File: config.mk
export PLATFORM = ihp-sg13g2
export DESIGN_NAME = vc_fifo_arbiter
export DESIGN_NICKNAME = d
export VERILOG_FILES = /design/src/rtl/pcie_tl_pkg.sv /design/src/rtl/rr_pick.sv /design/src/rtl/vc_fifo_arbiter.sv
export SDC_FILE = /design/constraint.sdc
export NUM_CORES = 1
export LEC_CHECK = 0
export BUFFER_PORTS_ARGS = -buffer_cell sg13g2_buf_2
export CAP_MARGIN = 20
export CORE_ASPECT_RATIO = 0.75
export CORE_MARGIN = 35
export CORE_UTILIZATION = 40
export CTS_CLUSTER_DIAMETER = 200
export CTS_CLUSTER_SIZE = 5
export DETAILED_ROUTE_END_ITERATION = 16
export GPL_TIMING_DRIVEN = 1
export PLACE_DENSITY = 0.71
export SLEW_MARGIN = 0
export SYNTH_ARGS = -nofsm -noshare
export SYNTH_HDL_FRONTEND = slang
export SYNTH_HIERARCHICAL = 1
export SYNTH_SLANG_ARGS = --single-unit
File: constraint.sdc
create_clock -name clk -period 2.1 [get_ports clk]
set_clock_uncertainty 0.2 [all_clocks]
set_input_delay 0.315 -clock clk [delete_from_list [all_inputs] [get_ports clk]]
set_output_delay 0.315 -clock clk [all_outputs]
set_load 0.02 [all_outputs]
File: src/rtl/pcie_tl_pkg.sv
// Shared transaction-layer FIFO constants, arbiter FSM state type and VC rotation helper.
package pcie_tl_pkg;

  localparam int LINE_SIZE    = 12;
  localparam int FIFO_DEPTH   = 8;
  localparam int ALMOST_FULL  = 6;
  localparam int ALMOST_EMPTY = 1;

  typedef enum logic [1:0] {
    IDLE  = 2'd0,
    BURST = 2'd1,
    STALL = 2'd2
  } arb_state_t;

  function automatic logic [1:0] next_vc(input logic [1:0] vc, input int num_vc);
    return (int'(vc) == num_vc - 1) ? 2'd0 : vc + 2'd1;
  endfunction

endpackage

File: src/rtl/rr_pick.sv
// Round-robin picker: first eligible VC at or after ptr, wrapping at NUM_VC.
module rr_pick #(
  parameter int NUM_VC = 4
) (
  input  logic [NUM_VC-1:0] elig,
  input  logic [1:0]        ptr,
  output logic              valid,
  output logic [1:0]        idx
);

  always_comb begin
    valid = 1'b0;
    idx   = 2'd0;
    for (int k = 0; k < NUM_VC; k++) begin
      if (!valid && elig[(int'(ptr) + k) % NUM_VC]) begin
        valid = 1'b1;
        idx   = 2'((int'(ptr) + k) % NUM_VC);
      end
    end
  end

endmodule

File: src/rtl/vc_fifo_arbiter.sv
// Round-robin, burst-bounded arbiter draining NUM_VC VC FIFOs into one shared output FIFO.
// Optional push_count statistics port is enabled by defining ARB_STATS_EN.
module vc_fifo_arbiter
  import pcie_tl_pkg::*;
#(
  parameter int LINE_SIZE = pcie_tl_pkg::LINE_SIZE,
  parameter int NUM_VC    = 4,
  parameter int BURST_LEN = 4
) (
  input  logic                        clk,
  input  logic                        reset,
  input  logic [NUM_VC-1:0]           vc_empty,
  input  logic [NUM_VC-1:0]           vc_almost_empty,
  input  logic [NUM_VC*LINE_SIZE-1:0] vc_data,
  input  logic                        out_almost_full,
  output logic [NUM_VC-1:0]           vc_pop,
  output logic                        out_push,
  output logic [LINE_SIZE-1:0]        out_data,
  output logic [1:0]                  grant_id,
`ifdef ARB_STATS_EN
  output logic [15:0]                 push_count,
`endif
  output logic                        busy
);

  // state | meaning
  // IDLE  | nothing granted; pops the first eligible VC at/after rr_ptr
  // BURST | popping the granted VC until BURST_LEN, empty, or backpressure
  // STALL | output almost full; grant and burst count held, no pops
  localparam int CNT_W = $clog2(BURST_LEN + 1);
  localparam logic [CNT_W-1:0] BURST_MAX = CNT_W'(BURST_LEN);

  arb_state_t        state_q, state_d;
  logic [1:0]        rr_ptr_q, rr_ptr_d;
  logic [1:0]        grant_q, grant_d;
  logic [CNT_W-1:0]  burst_q, burst_d;
  logic [NUM_VC-1:0] pop_q, pop_d, elig;
  logic [1:0]        pick_ptr, pick_idx;
  logic              pick_valid, launch, rotate, burst_more, burst_done;

  // A VC popped last cycle still shows pre-pop flags, so it needs two lines to be safe.
  assign elig       = ~vc_empty & (~pop_q | ~vc_almost_empty);
  assign pick_ptr   = (state_q == IDLE) ? rr_ptr_q : next_vc(grant_q, NUM_VC);
  assign burst_more = (burst_q != BURST_MAX) && elig[grant_q];
  assign burst_done = (burst_q == BURST_MAX) || vc_empty[grant_q];

  rr_pick #(.NUM_VC(NUM_VC)) u_rr_pick (
    .elig  (elig),
    .ptr   (pick_ptr),
    .valid (pick_valid),
    .idx   (pick_idx)
  );

  always_comb begin
    state_d  = state_q;
    rr_ptr_d = rr_ptr_q;
    grant_d  = grant_q;
    burst_d  = burst_q;
    pop_d    = '0;
    launch   = 1'b0;
    rotate   = 1'b0;
    unique case (state_q)
      IDLE: launch = !out_almost_full && pick_valid;
      BURST, STALL: begin
        if (out_almost_full) begin
          state_d = STALL;
        end else if (burst_more) begin
          pop_d[grant_q] = 1'b1;
          burst_d        = burst_q + 1'b1;
          state_d        = BURST;
        end else if (burst_done) begin
          rotate = 1'b1;
        end else begin
          state_d = BURST;
        end
      end
      default: state_d = IDLE;
    endcase
    if (rotate) begin
      rr_ptr_d = next_vc(grant_q, NUM_VC);
      state_d  = IDLE;
      launch   = pick_valid;
    end
    if (launch) begin
      pop_d           = '0;
      pop_d[pick_idx] = 1'b1;
      grant_d         = pick_idx;
      burst_d         = CNT_W'(1);
      state_d         = BURST;
    end
    if (reset) pop_d = '0;
  end

  always_ff @(posedge clk) begin
    if (reset) begin
      state_q  <= IDLE;
      rr_ptr_q <= 2'd0;
      grant_q  <= 2'd0;
      burst_q  <= '0;
      pop_q    <= '0;
    end else begin
      state_q  <= state_d;
      rr_ptr_q <= rr_ptr_d;
      grant_q  <= grant_d;
      burst_q  <= burst_d;
      pop_q    <= pop_d;
    end
  end

  // grant_q always names the VC popped in the previous cycle, so it doubles as the data select.
  assign vc_pop   = pop_d;
  assign out_push = (|pop_q) && !reset;
  assign out_data = out_push ? vc_data[int'(grant_q)*LINE_SIZE +: LINE_SIZE] : '0;
  assign grant_id = grant_q;
  assign busy     = (state_q != IDLE);

`ifdef ARB_STATS_EN
  always_ff @(posedge clk) begin
    if (reset) push_count <= '0;
    else if (out_push && push_count != 16'hFFFF) push_count <= push_count + 16'd1;
  end
`endif

endmodule

Yosys cells after proc, flatten, opt, wreduce, memory -nomap -nowiden
Index checks and enable logic that the tools add are counted.
Operators by class
  add/subtract/negate cells: 5
  $mul: 1
  magnitude comparators: 8
  eq/ne operators: 9
  shift-type cells: 1
  muxes and demuxes: 51
  bitwise operators: 10
  reductions and logical operators: 29
Operators by type and width (number)
  $shiftx A48 B7 Y12: 1
  $mux W1: 27
  $mux W4: 5
  $mux W2: 9
  $bmux W1 S2: 6
  $lt A3 B4 Y1 const B: 3
  $mux W12: 1
  $not A4 Y4: 3
  $reduce_or A2 Y1: 5
  $lt A2 B3 Y1 const B: 3
  $logic_and A1 B1 Y1: 8
  $ne A3 B3 Y1 const B: 2
  $ne A6 B6 Y1 const B: 1
  $reduce_and A3 Y1: 2
  $reduce_bool A2 Y1: 3
  $logic_not A1 Y1: 5
  $add A2 B1 Y2 const B: 2
  $add A2 B2 Y2 const B: 2
  $and A4 B4 Y4: 1
  $demux W1 S2: 2
  $eq A2 B1 Y1 const B: 2
  $ge A2 B1 Y1 const B: 2
  $mul A2 B2 Y4 const B: 1
  $ne A4 B4 Y1 const B: 1
  other kinds (13): 17
Storage, ports and cells
  register bits: 13
  bits of input ports: 59
  output and inout port bits: 20
  word-level logic and storage cells: 121

Logic depth before layout (Yosys ltp)
Gate-level depths: netlist of run 1.
  depth in word-level cells: 23
  mapped depth: 11

Modules after synthesis
Netlist of run 1, hierarchy kept.
Modules (own cells, without submodules)
  vc_fifo_arbiter: times used 1, cells each 115, area an instance 2070.2 um^2, seq. area each 636.9 um^2
  rr_pick: times used 1, cells each 14, area an instance 136.1 um^2, seq. area each 0.0 um^2

Worst setup path after synthesis of run 1
Ideal clock, no wire load.
  kind: register to output
  start point: register grant_q[0], in the netlist grant_id[0]
  end point: output port vc_pop[1]
  arrival: 1.565 ns
  slack: 0.020 ns
  cell stages (with the launch flop): 10
  buffers on the path: 3
  cells stage by stage: dfrbpq_1 buf_8 buf_8 buf_4 xor2_1 mux2_1 mux2_1 a221oi_1 nand4_1 o21ai_1
Between the ends
  cells in the longest elaborated chain, start to end: 21
  elaborated cells on any way between the ends: 60
  classes of those cells: 4 x add/sub; 4 x order compare; 1 x eq/ne; 40 x mux; 11 x reduce/logical
RTL lines
  from (decl): line vc_fifo_arbiter.sv:35  | logic [1:0] grant_q, grant_d;
  from (signal assigned): line vc_fifo_arbiter.sv:104  | grant_q <= grant_d;
  $add A2 B1 Y2 / $eq A2 B1 Y1 (equally long branches): line pcie_tl_pkg.sv:16  | return (int'(vc) == num_vc - 1) ? 2'd0 : vc + 2'd1;
  $mux W2 *: line pcie_tl_pkg.sv:16
  $mux W2 *: line vc_fifo_arbiter.sv:43  | assign pick_ptr = (state_q == IDLE) ? rr_ptr_q : next_vc(grant_q, NUM_VC);
  named net pick_ptr[1]: line vc_fifo_arbiter.sv:38  | logic [1:0] pick_ptr, pick_idx;
  $add A2 B1 Y2 / $bmux W1 S2 (equally long branches): line rr_pick.sv:15  | if (!valid && elig[(int'(ptr) + k) % NUM_VC]) begin
  $bmux W1 S2 / $mux W1 (equally long branches): line rr_pick.sv:15
  $mux W1 (implied by the code): line rr_pick.sv:15
  $mux W1 (implied by the code) / $logic_not A1 Y1 (equally long branches): line rr_pick.sv:15
  [... 7 more ...]
  $mux W2 *: line rr_pick.sv:15
  named net pick_idx[0]: line vc_fifo_arbiter.sv:38
  $lt A2 B3 Y1 (implied by the code) / $ge A2 B1 Y1 (equally long branches): line vc_fifo_arbiter.sv:86  | pop_d[pick_idx] = 1'b1;
  $logic_and A1 B1 Y1 (implied by the code): line vc_fifo_arbiter.sv:86
  $mux W1 (implied by the code): line vc_fifo_arbiter.sv:86
  $demux W1 S2 *: line vc_fifo_arbiter.sv:86
  $mux W4 *: line vc_fifo_arbiter.sv:84  | if (launch) begin
  $mux W4 *: line vc_fifo_arbiter.sv:91  | if (reset) pop_d = '0;
  to (decl): line vc_fifo_arbiter.sv:16  | output logic [NUM_VC-1:0] vc_pop,
Mark *: on every way through the listed nets, which the timed path passes. The rest lies on a longest branch. The select of a mux whose other input is x is not followed.

Final worst setup path of run 1
  start point: register grant_q[0], in the netlist grant_id[0]
  end point: output port vc_pop[1]
Between the ends
  cells in the longest elaborated chain, start to end: 21
  elaborated cells on any way between the ends: 60
  classes of those cells: 4 x add/sub; 4 x order compare; 1 x eq/ne; 40 x mux; 11 x reduce/logical
RTL lines (line)
  $add A2 B1 Y2 / $eq A2 B1 Y1 (equally long branches): pcie_tl_pkg.sv:16
  $mux W2 *: pcie_tl_pkg.sv:16
  $mux W2 *: vc_fifo_arbiter.sv:43
  named net pick_ptr[0]: vc_fifo_arbiter.sv:38
  $add A2 B1 Y2 / $bmux W1 S2 (equally long branches): rr_pick.sv:15, rr_pick.sv:17
  $bmux W1 S2 / $mux W1 (equally long branches): rr_pick.sv:15
  $mux W1 (implied by the code): rr_pick.sv:15
  $mux W1 (implied by the code) / $logic_not A1 Y1 (equally long branches): rr_pick.sv:15
  [... 7 more ...]
  $mux W2 *: rr_pick.sv:15
  named net pick_idx[1]: vc_fifo_arbiter.sv:38
  $lt A2 B3 Y1 (implied by the code) / $ge A2 B1 Y1 (equally long branches): vc_fifo_arbiter.sv:86
  $logic_and A1 B1 Y1 (implied by the code): vc_fifo_arbiter.sv:86
  $mux W1 (implied by the code): vc_fifo_arbiter.sv:86
  $demux W1 S2 *: vc_fifo_arbiter.sv:86
  $mux W4 *: vc_fifo_arbiter.sv:84
  $mux W4 *: vc_fifo_arbiter.sv:91
Marked as above.

==> metrics.md, run 1 <==
| Metric | Value |
|---|---|
| Commonest non-fill, non-tap cell in the layout | buf_2 |
| Largest net degree at the start of global routing | 9 |
| Synth warn | 4 |
| CTS tree | built |
| Root Buffer | buf_4 |
| Most used DFF post-synth | dfrbpq_1 |
| Gpl congestion | 0.5818 |
| Synthesized instance count | 129 |
| Tap cells | 0 |
| Antenna Nets Post-Route | 0 |
| Reg2reg path depth | 8 |
| Max Clock Freq | 0.4955 GHz |
| Minimum clock period | 2.018 ns |
| Worst EP required | 1.58 ns |
| Count of input and output buffers | 78 |
| CP Launch Point | grant_id[0]$_SDFFE_PP0P_ |
| Vias in the first global route | between 1,000 and 1,500 |
| Tightest Hold Check Type | in2reg |
| HPWL after DPL | 7068 um |
| R2R Path End | pop_q[2]$_SDFF_PP0_ |
| Final hold vios | 0 |
| Core Region | approximately 5200 sq um |
| Rel. slew slack | 0.9016 |
| Multi-input gate area | 1408 sq um |
| Synth top area share | 0.2887 |
| CP Class | reg2out |
| Period utilization | 0.9610 |
| Leakage power | 148.6 nW |
| GRT Util Overall | 0.04772 |
| Routed WL per cell | 33.74 um |
| Slack of the critical path | 0.08186 ns |
| Seq. cell area | 640.5 sq um |
| # rows | 16 |
| Syn Area/Cell | 17.10 sq um |
| CTS Buffer Depth | 2 |
| Initial core utilization | 0.4270 |
| WL final | slightly below 8000 um |
| Crit path to | vc_pop[1] |
| Fin nets | 295 |
| Cell Area, Synth | 2206 sq um |
| I/O Pins | 79 |
| Crit end category | output pin |
| Clock latency on the worst-skew pair | 0.18 ns |
| Critical path fanouts, max | 8 |
| Worst slew pin tran | 0.2467 ns |
| CTS Hold Bufs | 0 |
| Total CTS buffers | 3 |
| Die Footprint | between 20,000 and 25,000 sq um |
| Initial DRT Pass Iterations | 4 |
| Antenna violations before repair | 0 |
| CTS sink cnt | 13 |
| Synth area leader | dfrbpq_1 |
| Sequential fraction of the synthesis area | 0.2887 |
| Vias | roughly 1,400 |
| Grt ovf | 0 |
| Drt initial violations | 69 |
| MaxCap Viol Count | 0 |
| Worst r2r src | grant_id[0]$_SDFFE_PP0P_ |
| DR DRC count | 0 |
| First-pass GRT wire length | about 11,000 um |
| RSZ-0062 raised after global routing | no |
| Die W | 155.8 um |
| Commonest non-fill, non-tap cells in the layout | buf_2 (82), and2_1 (16), buf_1 (15) |
| Layout area overhead | 40.62% |
| Layout fillers | 278 |
| H-tree levels | 1 |
| Critical Path AT | ~1.5 ns |
| R2R Setup Slk | 0.53 ns |
| Final setup vio count | 0 |
| Worst-path clk slew | about 0.050 ns |
| Status | finished, final reports clean |
| Final setup TNS | 0 ns |
| Worst ir drop on vdd | 0.001577 V |
| Ant diodes | 0 |
| Chip height | 134.3 um |
| Ratio of cells with drive above 1 in the final layout | 0.4128 |
| Final slew viol count | 0 |
| Pwr per Cell Area | ~230 nW/um^2 |
| Max-fanout violation count | 0 |
| Unique masters post-synth | 28 |
| Yosys reg bits | 13 |
| Synth area leaders | dfrbpq_1 (29%), mux4_1 (24%), and2_1 (6.6%), a21oi_1 (4.1%), mux2_1 (4.1%) |
| Worst slack at placement | 0.1546 ns |
| Element type at the critical path start | flop |
| Via/cell ratio | about 6 |
[area by class of cell]
type / count / share of cell area
Clock buffer: 3 / 0.01404
Tie cell: 13 / 0.03041
Clock inverter: 1 / 0.001754
Timing Repair Buffer: 97 / 0.2749
Multi-Input combinational cell: 98 / 0.4538
Sequential cell: 13 / 0.2064
Inverter: 10 / 0.01871
[how the worst min path moves through the flow]
stage,startpoint,to,slack [ns],depth (start not counted)
after global routing,out_almost_full,state_q[1]$_SDFFE_PP0P_,0.10,3
after detailed placement,rr_ptr_q[1]$_SDFFE_PP0P_,rr_ptr_q[1]$_SDFFE_PP0P_,0.12,2
final,out_almost_full,state_q[1]$_SDFFE_PP0P_,0.12,3
after global placement,rr_ptr_q[1]$_SDFFE_PP0P_,rr_ptr_q[1]$_SDFFE_PP0P_,0.11,2
after CTS,out_almost_full,state_q[1]$_SDFFE_PP0P_,0.11,3
after floorplan,rr_ptr_q[1]$_SDFFE_PP0P_,rr_ptr_q[1]$_SDFFE_PP0P_,0.08,2
[metal layers]
metal   wire [um]  track usage  up-vias
Metal1          -            -      694
Metal5          0            0        -
Metal3       2932      0.06673       73
Metal2       4630       0.1313      648
Metal4        366            0        0
[cell usage after synthesis, drive strengths merged, types with 4 or more instances]
cell type  instances
mux2               5
nor3               4
dfrbpq            13
mux4              14
inv               10
nand2              6
buf                7
nand3              4
a21oi             14
nor2               5
and2              16
o21ai              9
nand2b             5
[through the flow]
step | cell area, sq um | hold slack [ns] | power, mW | std cells | utilization
after detailed placement | 2976 | 0.1152 | 0.6092 | 223 | 0.5758
after global placement | 2976 | 0.1084 | 0.6002 | 223 | 0.5758
after CTS | 3034 | 0.1088 | 0.7169 | 228 | 0.5871
after floorplan | 2293 | 0.08275 | 0.5245 | 141 | -
final | 3103 | 0.1154 | 0.7261 | 235 | 0.6004
after global routing | 3103 | 0.1046 | 0.7571 | 235 | 0.6004
[flip-flops by register name (all words and copies together) (netlist names)]
register / flops
pop_q: 4
burst_q: 3
grant_id: 2
rr_ptr_q: 2
state_q: 2
[worst max-delay path: stages, from the launching register on]
cell	delay (ns)
dfrbpq_1	0.20
buf_2	0.19
inv_1	0.07
mux2_1	0.13
nand2b_1	0.09
a21oi_1	0.10
a21oi_1	0.10
inv_1	0.08
nand4_1	0.15
o21ai_1	0.08
buf_2	0.13
[report_power, final]
group	internal (mW)	switching, mW	total, mW
clock	0.0542	0.0547	0.109
combinational	0.134	0.122	0.256
sequential	0.354	0.00720	0.361
total	0.542	0.184	0.726
[repair_timing]
action / 4_1_cts / 5_1_grt
gates resized for setup: 0 / 9
pin swaps: 1 / 4
endpoints found under the setup margin: 3 / 8
gates cloned: 0 / 0
setup buffers: 1 / 7
[cells by family after synthesis]
family | after synthesis | share of synthesized area
flip-flops | 13 | 0.2887
AND/OR/NAND/NOR | 50 | 0.2089
buffers and inverters | 17 | 0.07237
multiplexers | 19 | 0.2829
AO/OA/AOI/OAI | 25 | 0.1176
other | 1 | 0.003289
XOR/XNOR | 4 | 0.02632
Note: power is estimated with default switching activity, not from simulation.
==> run 2: changes to the inputs <==
Settings changed: ABC_AREA set to 1, CORE_ASPECT_RATIO 0.75 to unset, CORE_MARGIN 35 to 22, PLACE_DENSITY 0.71 to 0.69.
==> run 2 against run 1 <==
The run now ends with negative setup slack unresolved. Synthesized cell count grew 68%. Critical path depth grew 5. Core utilization grew 3.6 points. Maximum frequency shrank 17%. Flip-flop and latch count is the same. Sequential share of layout area shrank 3.5 points. Sequential power grew 9.1%. Total power grew 80%.
==> metrics.md, run 2 <==
| Metric | Value |
|---|---|
| Final slew viol count | 0 (unchanged) |
| Unique masters post-synth | 25 (-11%) |
| Status | finished with violations |
| First-pass GRT wire length | 12,360 um (+14%) |
| Grt ovf | 0 (unchanged) |
| Max Used Layer | Metal4 |
| Max-fanout violation count | 0 (unchanged) |
| Chip height | 122.6 um (-8.7%) |
| Total CTS buffers | 3 (unchanged) |
| Most flops, register | pop_q |
| Commonest non-fill, non-tap cells in the layout | buf_2 (77), buf_1 (52), nand2_1 (38) |
| I/O Pins | 79 (unchanged) |
| Antenna violations before repair | 0 (unchanged) |
| Crit path top cell by count | nor2_2 |
| Drt initial violations | 128 (+86%) |
| Post-synthesis simple-gate area fraction | 0.3714 (+0.1625) |
| Fin nets | 419 (+42%) |
| Count of input and output buffers | 78 (unchanged) |
| Switching power | 539.3 uW (+190%) |
| Worst slack at placement | 0.04411 ns (-0.1104 ns) |
| Pwr per Cell Area | 348.2 nW/um^2 (+49%) |
| Synth warn | 4 (unchanged) |
| Yosys reg bits | 13 (unchanged) |
| CP max stage delay | 0.20 ns (about the same) |
| Routed WL per cell | 23.60 um (-30%) |
| Rel. slew slack | 0.9084 (+0.006821) |
| Worst-path clk slew | 0.05 ns (about the same) |
| Synth cell count leaders | nand2_1 (46), a21oi_1 (31), a22oi_1 (25), inv_1 (20), nand2_2 (14) |
| # rows | 20 (+4) |
| Tightest Hold Check Type | in2reg |
| Final setup vio count | 7 (+7) |
| H-tree levels | 1 (unchanged) |
| Commonest non-fill, non-tap cell in the layout | buf_2 |
| Period utilization | 1.165 (+0.2036) |
| Worst ir drop on vdd | 0.005629 V (+260%) |
| Slack of the critical path | -0.3457 ns (-0.4276 ns) |
| Compound-Gate Fraction of Synth Area | 0.2404 (+0.1228) |
| Vias in the first global route | 1,773 (+27%) |
| Slowest CP cell | dfrbpq_2 |
| Critical Path AT | 1.93 ns (+0.43 ns) |
| Largest net degree at the start of global routing | 9 (unchanged) |
| R2R Path End | pop_q[0]$_SDFF_PP0_ |
| Reg power frac | 0.301 (-0.196) |
| Antenna Nets Post-Route | 0 (unchanged) |
| Tap cells | 0 (unchanged) |
| Power Total | 1.310 mW (+80%) |
| CTS sink cnt | 13 (unchanged) |
| HPWL after DPL | 6450 um (-8.7%) |
| Vias | 2,018 (+43%) |
| Largest family of logic cells by synthesized area | simple AND/OR/NAND/NOR gates |
| Switch share | 0.4116 (+0.1585) |
| RSZ-0062 raised after global routing | yes |
| Buf/Inv on CP | 4 (unchanged) |
| Die Footprint | 15,040 sq um (-28%) |
| Root Buffer | buf_4 |
| Kind of cell adding the most delay to the critical path | simple AND/OR/NAND/NOR gates |
| XOR/XNOR Fraction of Synth Area | 0.02349 (-0.002829) |
| Synth top area share | 0.2576 (-0.03103) |
| Hold path depth | 3 (unchanged) |
| Hold path endpoint | state_q[1]$_SDFFE_PP0P_ |
| Internal Dissipation | 770.7 uW (+42%) |
| Initial core utilization | 0.4181 (-0.008868) |
| Max Clock Freq | 0.4089 GHz (-17%) |
| Worst path cell trace | nor2_2 > o21ai_1 > buf_2 > buf_1 > nand2_1 > nand2_2 > nor2_2 > nor2_2 > nand2_2 > nand3_1 > nor2_1 > nand3_1 > buf_1 > a21oi_2 > buf_8 |
| Gpl congestion | 0.6226 (+7.0%) |
| Element type at the critical path start | flop |
| Comb pwr share | 0.612 (+0.259) |
| Metal4 routed wirelength | 370 um (+1.1%) |
| Clock power share | 0.087 (-0.063) |
| Synth area leaders | dfrbpq_1 (26%), nand2_1 (14%), a21oi_1 (11%), a22oi_1 (11%), nand2_2 (6.2%) |
| Critical path fanouts, max | 6 (-2) |
| WL final | 8474 um (+6.9%) |
| Ratio of cells with drive above 1 in the final layout | 0.3733 (-0.03951) |
| CTS Buffer Depth | 2 (unchanged) |
| CTS Hold Bufs | 0 (unchanged) |
| DR DRC count | 0 (unchanged) |
| Via/cell ratio | 5.621 (-6.6%) |
| Synth area leader | dfrbpq_1 |
| Worst slew pin tran | 0.2296 ns (-0.01710 ns) |
| Count leader, synth | nand2_1 |
| Initial DRT Pass Iterations | 4 (unchanged) |
| Sequential fraction of the synthesis area | 0.2576 (-0.03103) |
| Final hold vios | 0 (unchanged) |
| Mux cell area share after synthesis | 0 (-0.2829) |
| Crit end category | output pin |
| Cell Area, Synth | 2473 sq um (+12%) |
| Synthesized instance count | 217 (+68%) |
| Max reg flops | 4 (unchanged) |
| Wire length on Metal3 | 3353 um (+14%) |
| Failing checks | negative setup slack |
| Clock latency on the worst-skew pair | 0.18 ns (about the same) |
| GRT Util Overall | 0.07156 (+0.02384) |
| Minimum clock period | 2.446 ns (+0.4276 ns) |
| R2R Setup Slk | -0.32 ns (-0.85 ns) |
| Syn Area/Cell | 11.40 sq um (-33%) |
| Core Region | 5915 sq um (+14%) |
| Layout area overhead | 52.16% |
| Leakage power | 158.5 nW (+6.7%) |
| Most used DFF post-synth | dfrbpq_1 |
| Reg2reg path depth | 21 (+13) |
| Top Registers | pop_q x4, burst_q x3 |
| Worst EP required | 1.58 ns (about the same) |
| Worst r2r src | state_q[1]$_SDFFE_PP0P_ |
| Layout fillers | 326 (+17%) |
| Metal2 wire length | 4750 um (+2.6%) |
| Ant diodes | 0 (unchanged) |
| CP Class | reg2out |
| CTS tree | built |
| Die W | 122.6 um (-21%) |
| Hold_sp | out_almost_full |
| MaxCap Viol Count | 0 (unchanged) |
==> run 2: cell count changes after synthesis, moves of 6 or more <==
cell     change
nand3_1      +7
and2_1      -16
o21ai_1      -6
nand2_2     +14
a21oi_1     +21
mux4_1      -14
a22oi_1     +25
nor2_1       +9
inv_1       +10
nor2_2       +6
nand2_1     +40
==> run 2: final cells by class <==
| class | count | area (sq um) | share of cell area |
|---|---|---|---|
| sequential | 13 | 644.1 | 0.1712 |
| clock inverter | 1 | 5.443 | 0.001446 |
| clock buffer | 3 | 43.55 | 0.01157 |
| timing repair buffer | 134 | 1185 | 0.3148 |
| multi-input combinational | 172 | 1642 | 0.4364 |
| tie | 13 | 94.35 | 0.02507 |
| inverter | 23 | 148.8 | 0.03954 |
==> run 2: worst register-to-register path, stage by stage, from the launching register on <==
cell and delay (ns):
dfrbpq_2 0.20, nor2_2 0.09, o21ai_1 0.11, buf_2 0.13
buf_1 0.08, nand2_1 0.04, nand2_2 0.08, nor2_2 0.11
nor2_2 0.07, nand2_2 0.03, nand3_1 0.18, nor2_1 0.14
nand3_1 0.19, buf_1 0.12, buf_1 0.07, buf_1 0.06
buf_1 0.06, buf_1 0.07, buf_1 0.07, buf_1 0.07
buf_1 0.07, a21oi_1 0.06
==> run 2: power groups by stage <==
stage               Sequential, mW  Clock [mW]  Combinational, mW
detailed placement           0.399           0              0.599
CTS                          0.396       0.119              0.701
global route                 0.396       0.127              0.868
floorplan                    0.397           0              0.434
finish                       0.394       0.114              0.802
global placement             0.398           0              0.597
==> run 2: cells by family after synthesis <==
group | count (synthesis)
simple gates | 108
other cells | 1
xor+xnor | 4
compound gates | 60
buf+inv | 31
flops | 13
==> run 2: layer usage <==
layer / up-vias / track usage
Metal1: 1011 / -
Metal2: 936 / 0.1972
Metal3: 71 / 0.09998
Metal4: 0 / 0.001846
Metal5: - / 0
==> run 2: timing repair <==
| item | 4_1_cts | 5_1_grt |
|---|---|---|
| setup buffers | 33 | 8 |
| gates resized for setup | 12 | 12 |
| pin swaps | 14 | 11 |
| endpoints found under the setup margin | 4 | 7 |
==> run 2: metrics by stage <==
stage	util	hold slack [ns]	instance area (sq um)	cells	setup TNS, ns
after global routing	0.6362	0.1044	3763	359	-2.493
after detailed placement	0.5580	0.1215	3300	314	0
after CTS	0.6166	0.09909	3647	351	-0.4934
after global placement	0.5580	0.1182	3300	314	0
after floorplan	-	0.09390	2589	229	0
final	0.6362	0.1061	3763	359	-1.636
==> run 2: worst max-delay path by stage <==
| stage | start | depth (start not counted) | slack [ns] | to |
|---|---|---|---|---|
| 2_1_floorplan | grant_id[0]$_SDFFE_PP0P_ | 15 | 0.01 | vc_pop[0] |
| 3_5_place_dp | state_q[0]$_SDFFE_PP0P_ | 17 | 0.04 | vc_pop[1] |
| 3_3_place_gp | state_q[0]$_SDFFE_PP0P_ | 17 | 0.05 | vc_pop[1] |
| 6_report | state_q[1]$_SDFFE_PP0P_ | 15 | -0.35 | vc_pop[0] |
| 4_1_cts | state_q[1]$_SDFFE_PP0P_ | 16 | -0.1 | vc_pop[0] |
| 5_1_grt | state_q[1]$_SDFFE_PP0P_ | 15 | -0.46 | vc_pop[0] |
==> run 3: changes to the inputs <==
==> constraint.sdc (replaced) <==
create_clock -name clk -period 2.1 [get_ports clk]
set_clock_uncertainty 0.2 [all_clocks]
set_input_delay 0.42 -clock clk [delete_from_list [all_inputs] [get_ports clk]]
set_output_delay 0.42 -clock clk [all_outputs]
set_load 0.02 [all_outputs]
==> run 3 against run 2 <==
The run still ends with negative setup slack unresolved. Register-to-register slack improved by 0.47 ns. Core utilization is 1.4 points lower. Highest routed layer is now Metal5. Clock power about the same. Flip-flop and latch count did not move. Combinational power fell by 12%. Critical endpoint is now vc_pop[3]. Maximum frequency grew 3.2%. Largest cell class unchanged.
==> metrics.md, run 3 (synthesized netlist as in run 2, its figures left out) <==
| Metric | Value |
|---|---|
| DP Area | 3480 sq um (+5.4%) |
| Gpl congestion | 0.6296 (+1.1%) |
| Leakage power | 160.9 nW (+1.5%) |
| Final hold vios | 0 (unchanged) |
| H-tree levels | 1 (unchanged) |
| Chip height | 122.6 um (unchanged) |
| Crit end category | output pin |
| Layout area overhead | 48.86% |
| # rows | 20 (unchanged) |
| Antenna violations before repair | 0 (unchanged) |
| Worst r2r src | state_q[0]$_SDFFE_PP0P_ |
| Reg2reg path depth | 15 (-29%) |
| Status | finished with violations |
| Max-fanout violation count | 0 (unchanged) |
| Fin nets | 411 (-1.9%) |
| CTS Buffer Depth | 2 (unchanged) |
| RSZ-0062 raised after global routing | yes |
| Drt initial violations | 79 (-38%) |
| Top Registers | pop_q x4, burst_q x3 |
| Via/cell ratio | 5.328 (-5.2%) |
| Largest net degree at the start of global routing | 9 (unchanged) |
| CP Launch Point | state_q[0]$_SDFFE_PP0P_ |
| GRT Util Overall | 0.07043 (-0.001127) |
| Slack of the critical path | -0.2698 ns (+0.07591 ns) |
| Hold WS | 0.1358 ns (+0.02973 ns) |
| Ant diodes | 0 (unchanged) |
| Final Core Density | 0.6224 (-0.01380) |
| Max Used Layer | Metal5 |
| Die Footprint | 15,040 sq um (unchanged) |
| R2R Setup Slk | 0.15 ns (+0.47 ns) |
| First-pass GRT wire length | 12,060 um (-2.4%) |
| Antenna Nets Post-Route | 0 (unchanged) |
| Worst-path clk slew | 0.05 ns (about the same) |
| WL final | 7831 um (-7.6%) |
| CTS sink cnt | 13 (unchanged) |
| Worst slew pin tran | 0.2228 ns (-0.006814 ns) |
| Routed WL per cell | 22.31 um (-5.5%) |
| MaxCap Viol Count | 0 (unchanged) |
| Vias in the first global route | 1,903 (+7.3%) |
| R2R Path End | pop_q[3]$_SDFF_PP0_ |
| Element type at the critical path start | flop |
| Max Clock Freq | 0.4220 GHz (+3.2%) |
| Vias | 1,870 (-7.3%) |
| CP Class | reg2out |
| Worst ir drop on vdd | 0.003577 V (-36%) |
| Clock latency on the worst-skew pair | 0.18 ns (about the same) |
| Initial DRT Pass Iterations | 4 (unchanged) |
| Finished Layout Cells | 351 (-2.2%) |
| Minimum clock period | 2.370 ns (-0.07590 ns) |
| Final slew viol count | 0 (unchanged) |
| Initial core utilization | 0.4181 (unchanged) |
| Most flops, register | pop_q |
| Metal4 routed wirelength | 217 um (-41%) |
| Max reg flops | 4 (unchanged) |
| Final instance area | 3681 sq um (-2.2%) |
| Hold_sp | burst_q[2]$_SDFFE_PP0P_ |
| Core Region | 5915 sq um (unchanged) |
| Commonest non-fill, non-tap cells in the layout | buf_2 (76), buf_1 (46), nand2_1 (41) |
| Hold path endpoint | burst_q[2]$_SDFFE_PP0P_ |
| Rel. slew slack | 0.9111 (+0.002717) |
| CTS Hold Bufs | 0 (unchanged) |
| Critical Path AT | 1.75 ns (-0.18 ns) |
| HPWL after DPL | 6665 um (+3.3%) |
| Worst EP required | 1.48 ns (-0.10 ns) |
| CTS tree | built |
| Root Buffer | buf_4 |
| Hold path depth | 2 (-1) |
| Metal2 wire length | 3813 um (-20%) |
| Commonest non-fill, non-tap cell in the layout | buf_2 |
| I/O Pins | 79 (unchanged) |
| Period utilization | 1.128 (-0.03615) |
| Pwr per Cell Area | 329.3 nW/um^2 (-5.4%) |
| DP Cell Count | 337 (+7.3%) |
| Ratio of cells with drive above 1 in the final layout | 0.3618 (-0.01144) |
| Count of input and output buffers | 78 (unchanged) |
| Tightest Hold Check Type | reg2reg |
| Critical path fanouts, max | 8 (+2) |
| Grt ovf | 0 (unchanged) |
| Total CTS buffers | 3 (unchanged) |
| Final setup vio count | 4 (-3) |
| Failing checks | negative setup slack |
| Wire length on Metal3 | 3785 um (+13%) |
| Tap cells | 0 (unchanged) |
| Die W | 122.6 um (unchanged) |
| DR DRC count | 0 (unchanged) |
## run 3: cell types whose count changed in the layout (fill, tap and decap cells not counted)
| cell | delta |
|---|---|
| buf_1 | -6 |
| buf_2 | -1 |
| buf_4 | -1 |
| dfrbpq_1 | +1 |
| dfrbpq_2 | -1 |
| inv_1 | +1 |
| inv_2 | -1 |
| nand2_1 | +3 |
| nand2_2 | -3 |
## run 3: per-layer routing
layer   up-vias  GRT usage
Metal4        2          0
Metal2      826     0.1673
Metal1     1001          -
Metal5        -          0
Metal3       41     0.1199
## run 3: report_power, final
group | total (mW) | switching, mW | internal [mW]
sequential | 0.396 | 0.0179 | 0.378
clock | 0.114 | 0.0592 | 0.0543
combinational | 0.702 | 0.407 | 0.295
## run 3: metrics by stage
stage | TNS, ns | setup WS [ns] | power, mW
6_report | -0.9954 | -0.2698 | 1.212
5_1_grt | -1.595 | -0.4191 | 1.300
4_1_cts | -0.8446 | -0.2184 | 1.192
3_5_place_dp | -0.4455 | -0.1226 | 1.038
3_3_place_gp | -0.2857 | -0.07851 | 1.028
2_1_floorplan | -0.005188 | -0.002594 | 0.8401
## run 3: worst max-delay path: stages (launching register included)
cell	delay, ns
dfrbpq_1	0.19
nor2_2	0.10
nand2_2	0.06
o21ai_1	0.07
buf_8	0.13
xnor2_1	0.18
buf_1	0.12
nand4_1	0.12
nand3_1	0.13
nand2_1	0.07
inv_1	0.04
nand3_1	0.13
a21oi_2	0.13
buf_8	0.10
## run 3: worst max-delay path by stage
stage / endpoint / slack (ns) / depth (start not counted)
2_1_floorplan: vc_pop[0] / -0.003 / 15
4_1_cts: vc_pop[3] / -0.22 / 17
3_3_place_gp: vc_pop[2] / -0.08 / 14
5_1_grt: vc_pop[2] / -0.42 / 13
6_report: vc_pop[3] / -0.27 / 13
3_5_place_dp: vc_pop[3] / -0.12 / 16
## run 3: area by class of cell
type	count	area, sq um
clock buffers	3	43.55
clock inverters	1	5.443
fillers	338	2234
inverters	23	147.0
multi-input cells	172	1631
flip-flops and latches	13	642.3
tie cells	13	94.35
repair buffers	126	1118
## run 3: repair_timing
item	in CTS	in global routing
setup endpoints to repair	4	4
endpoints found under the hold margin	0	0
setup buffers	7	3
pin swaps	5	8
resized for setup	9	6
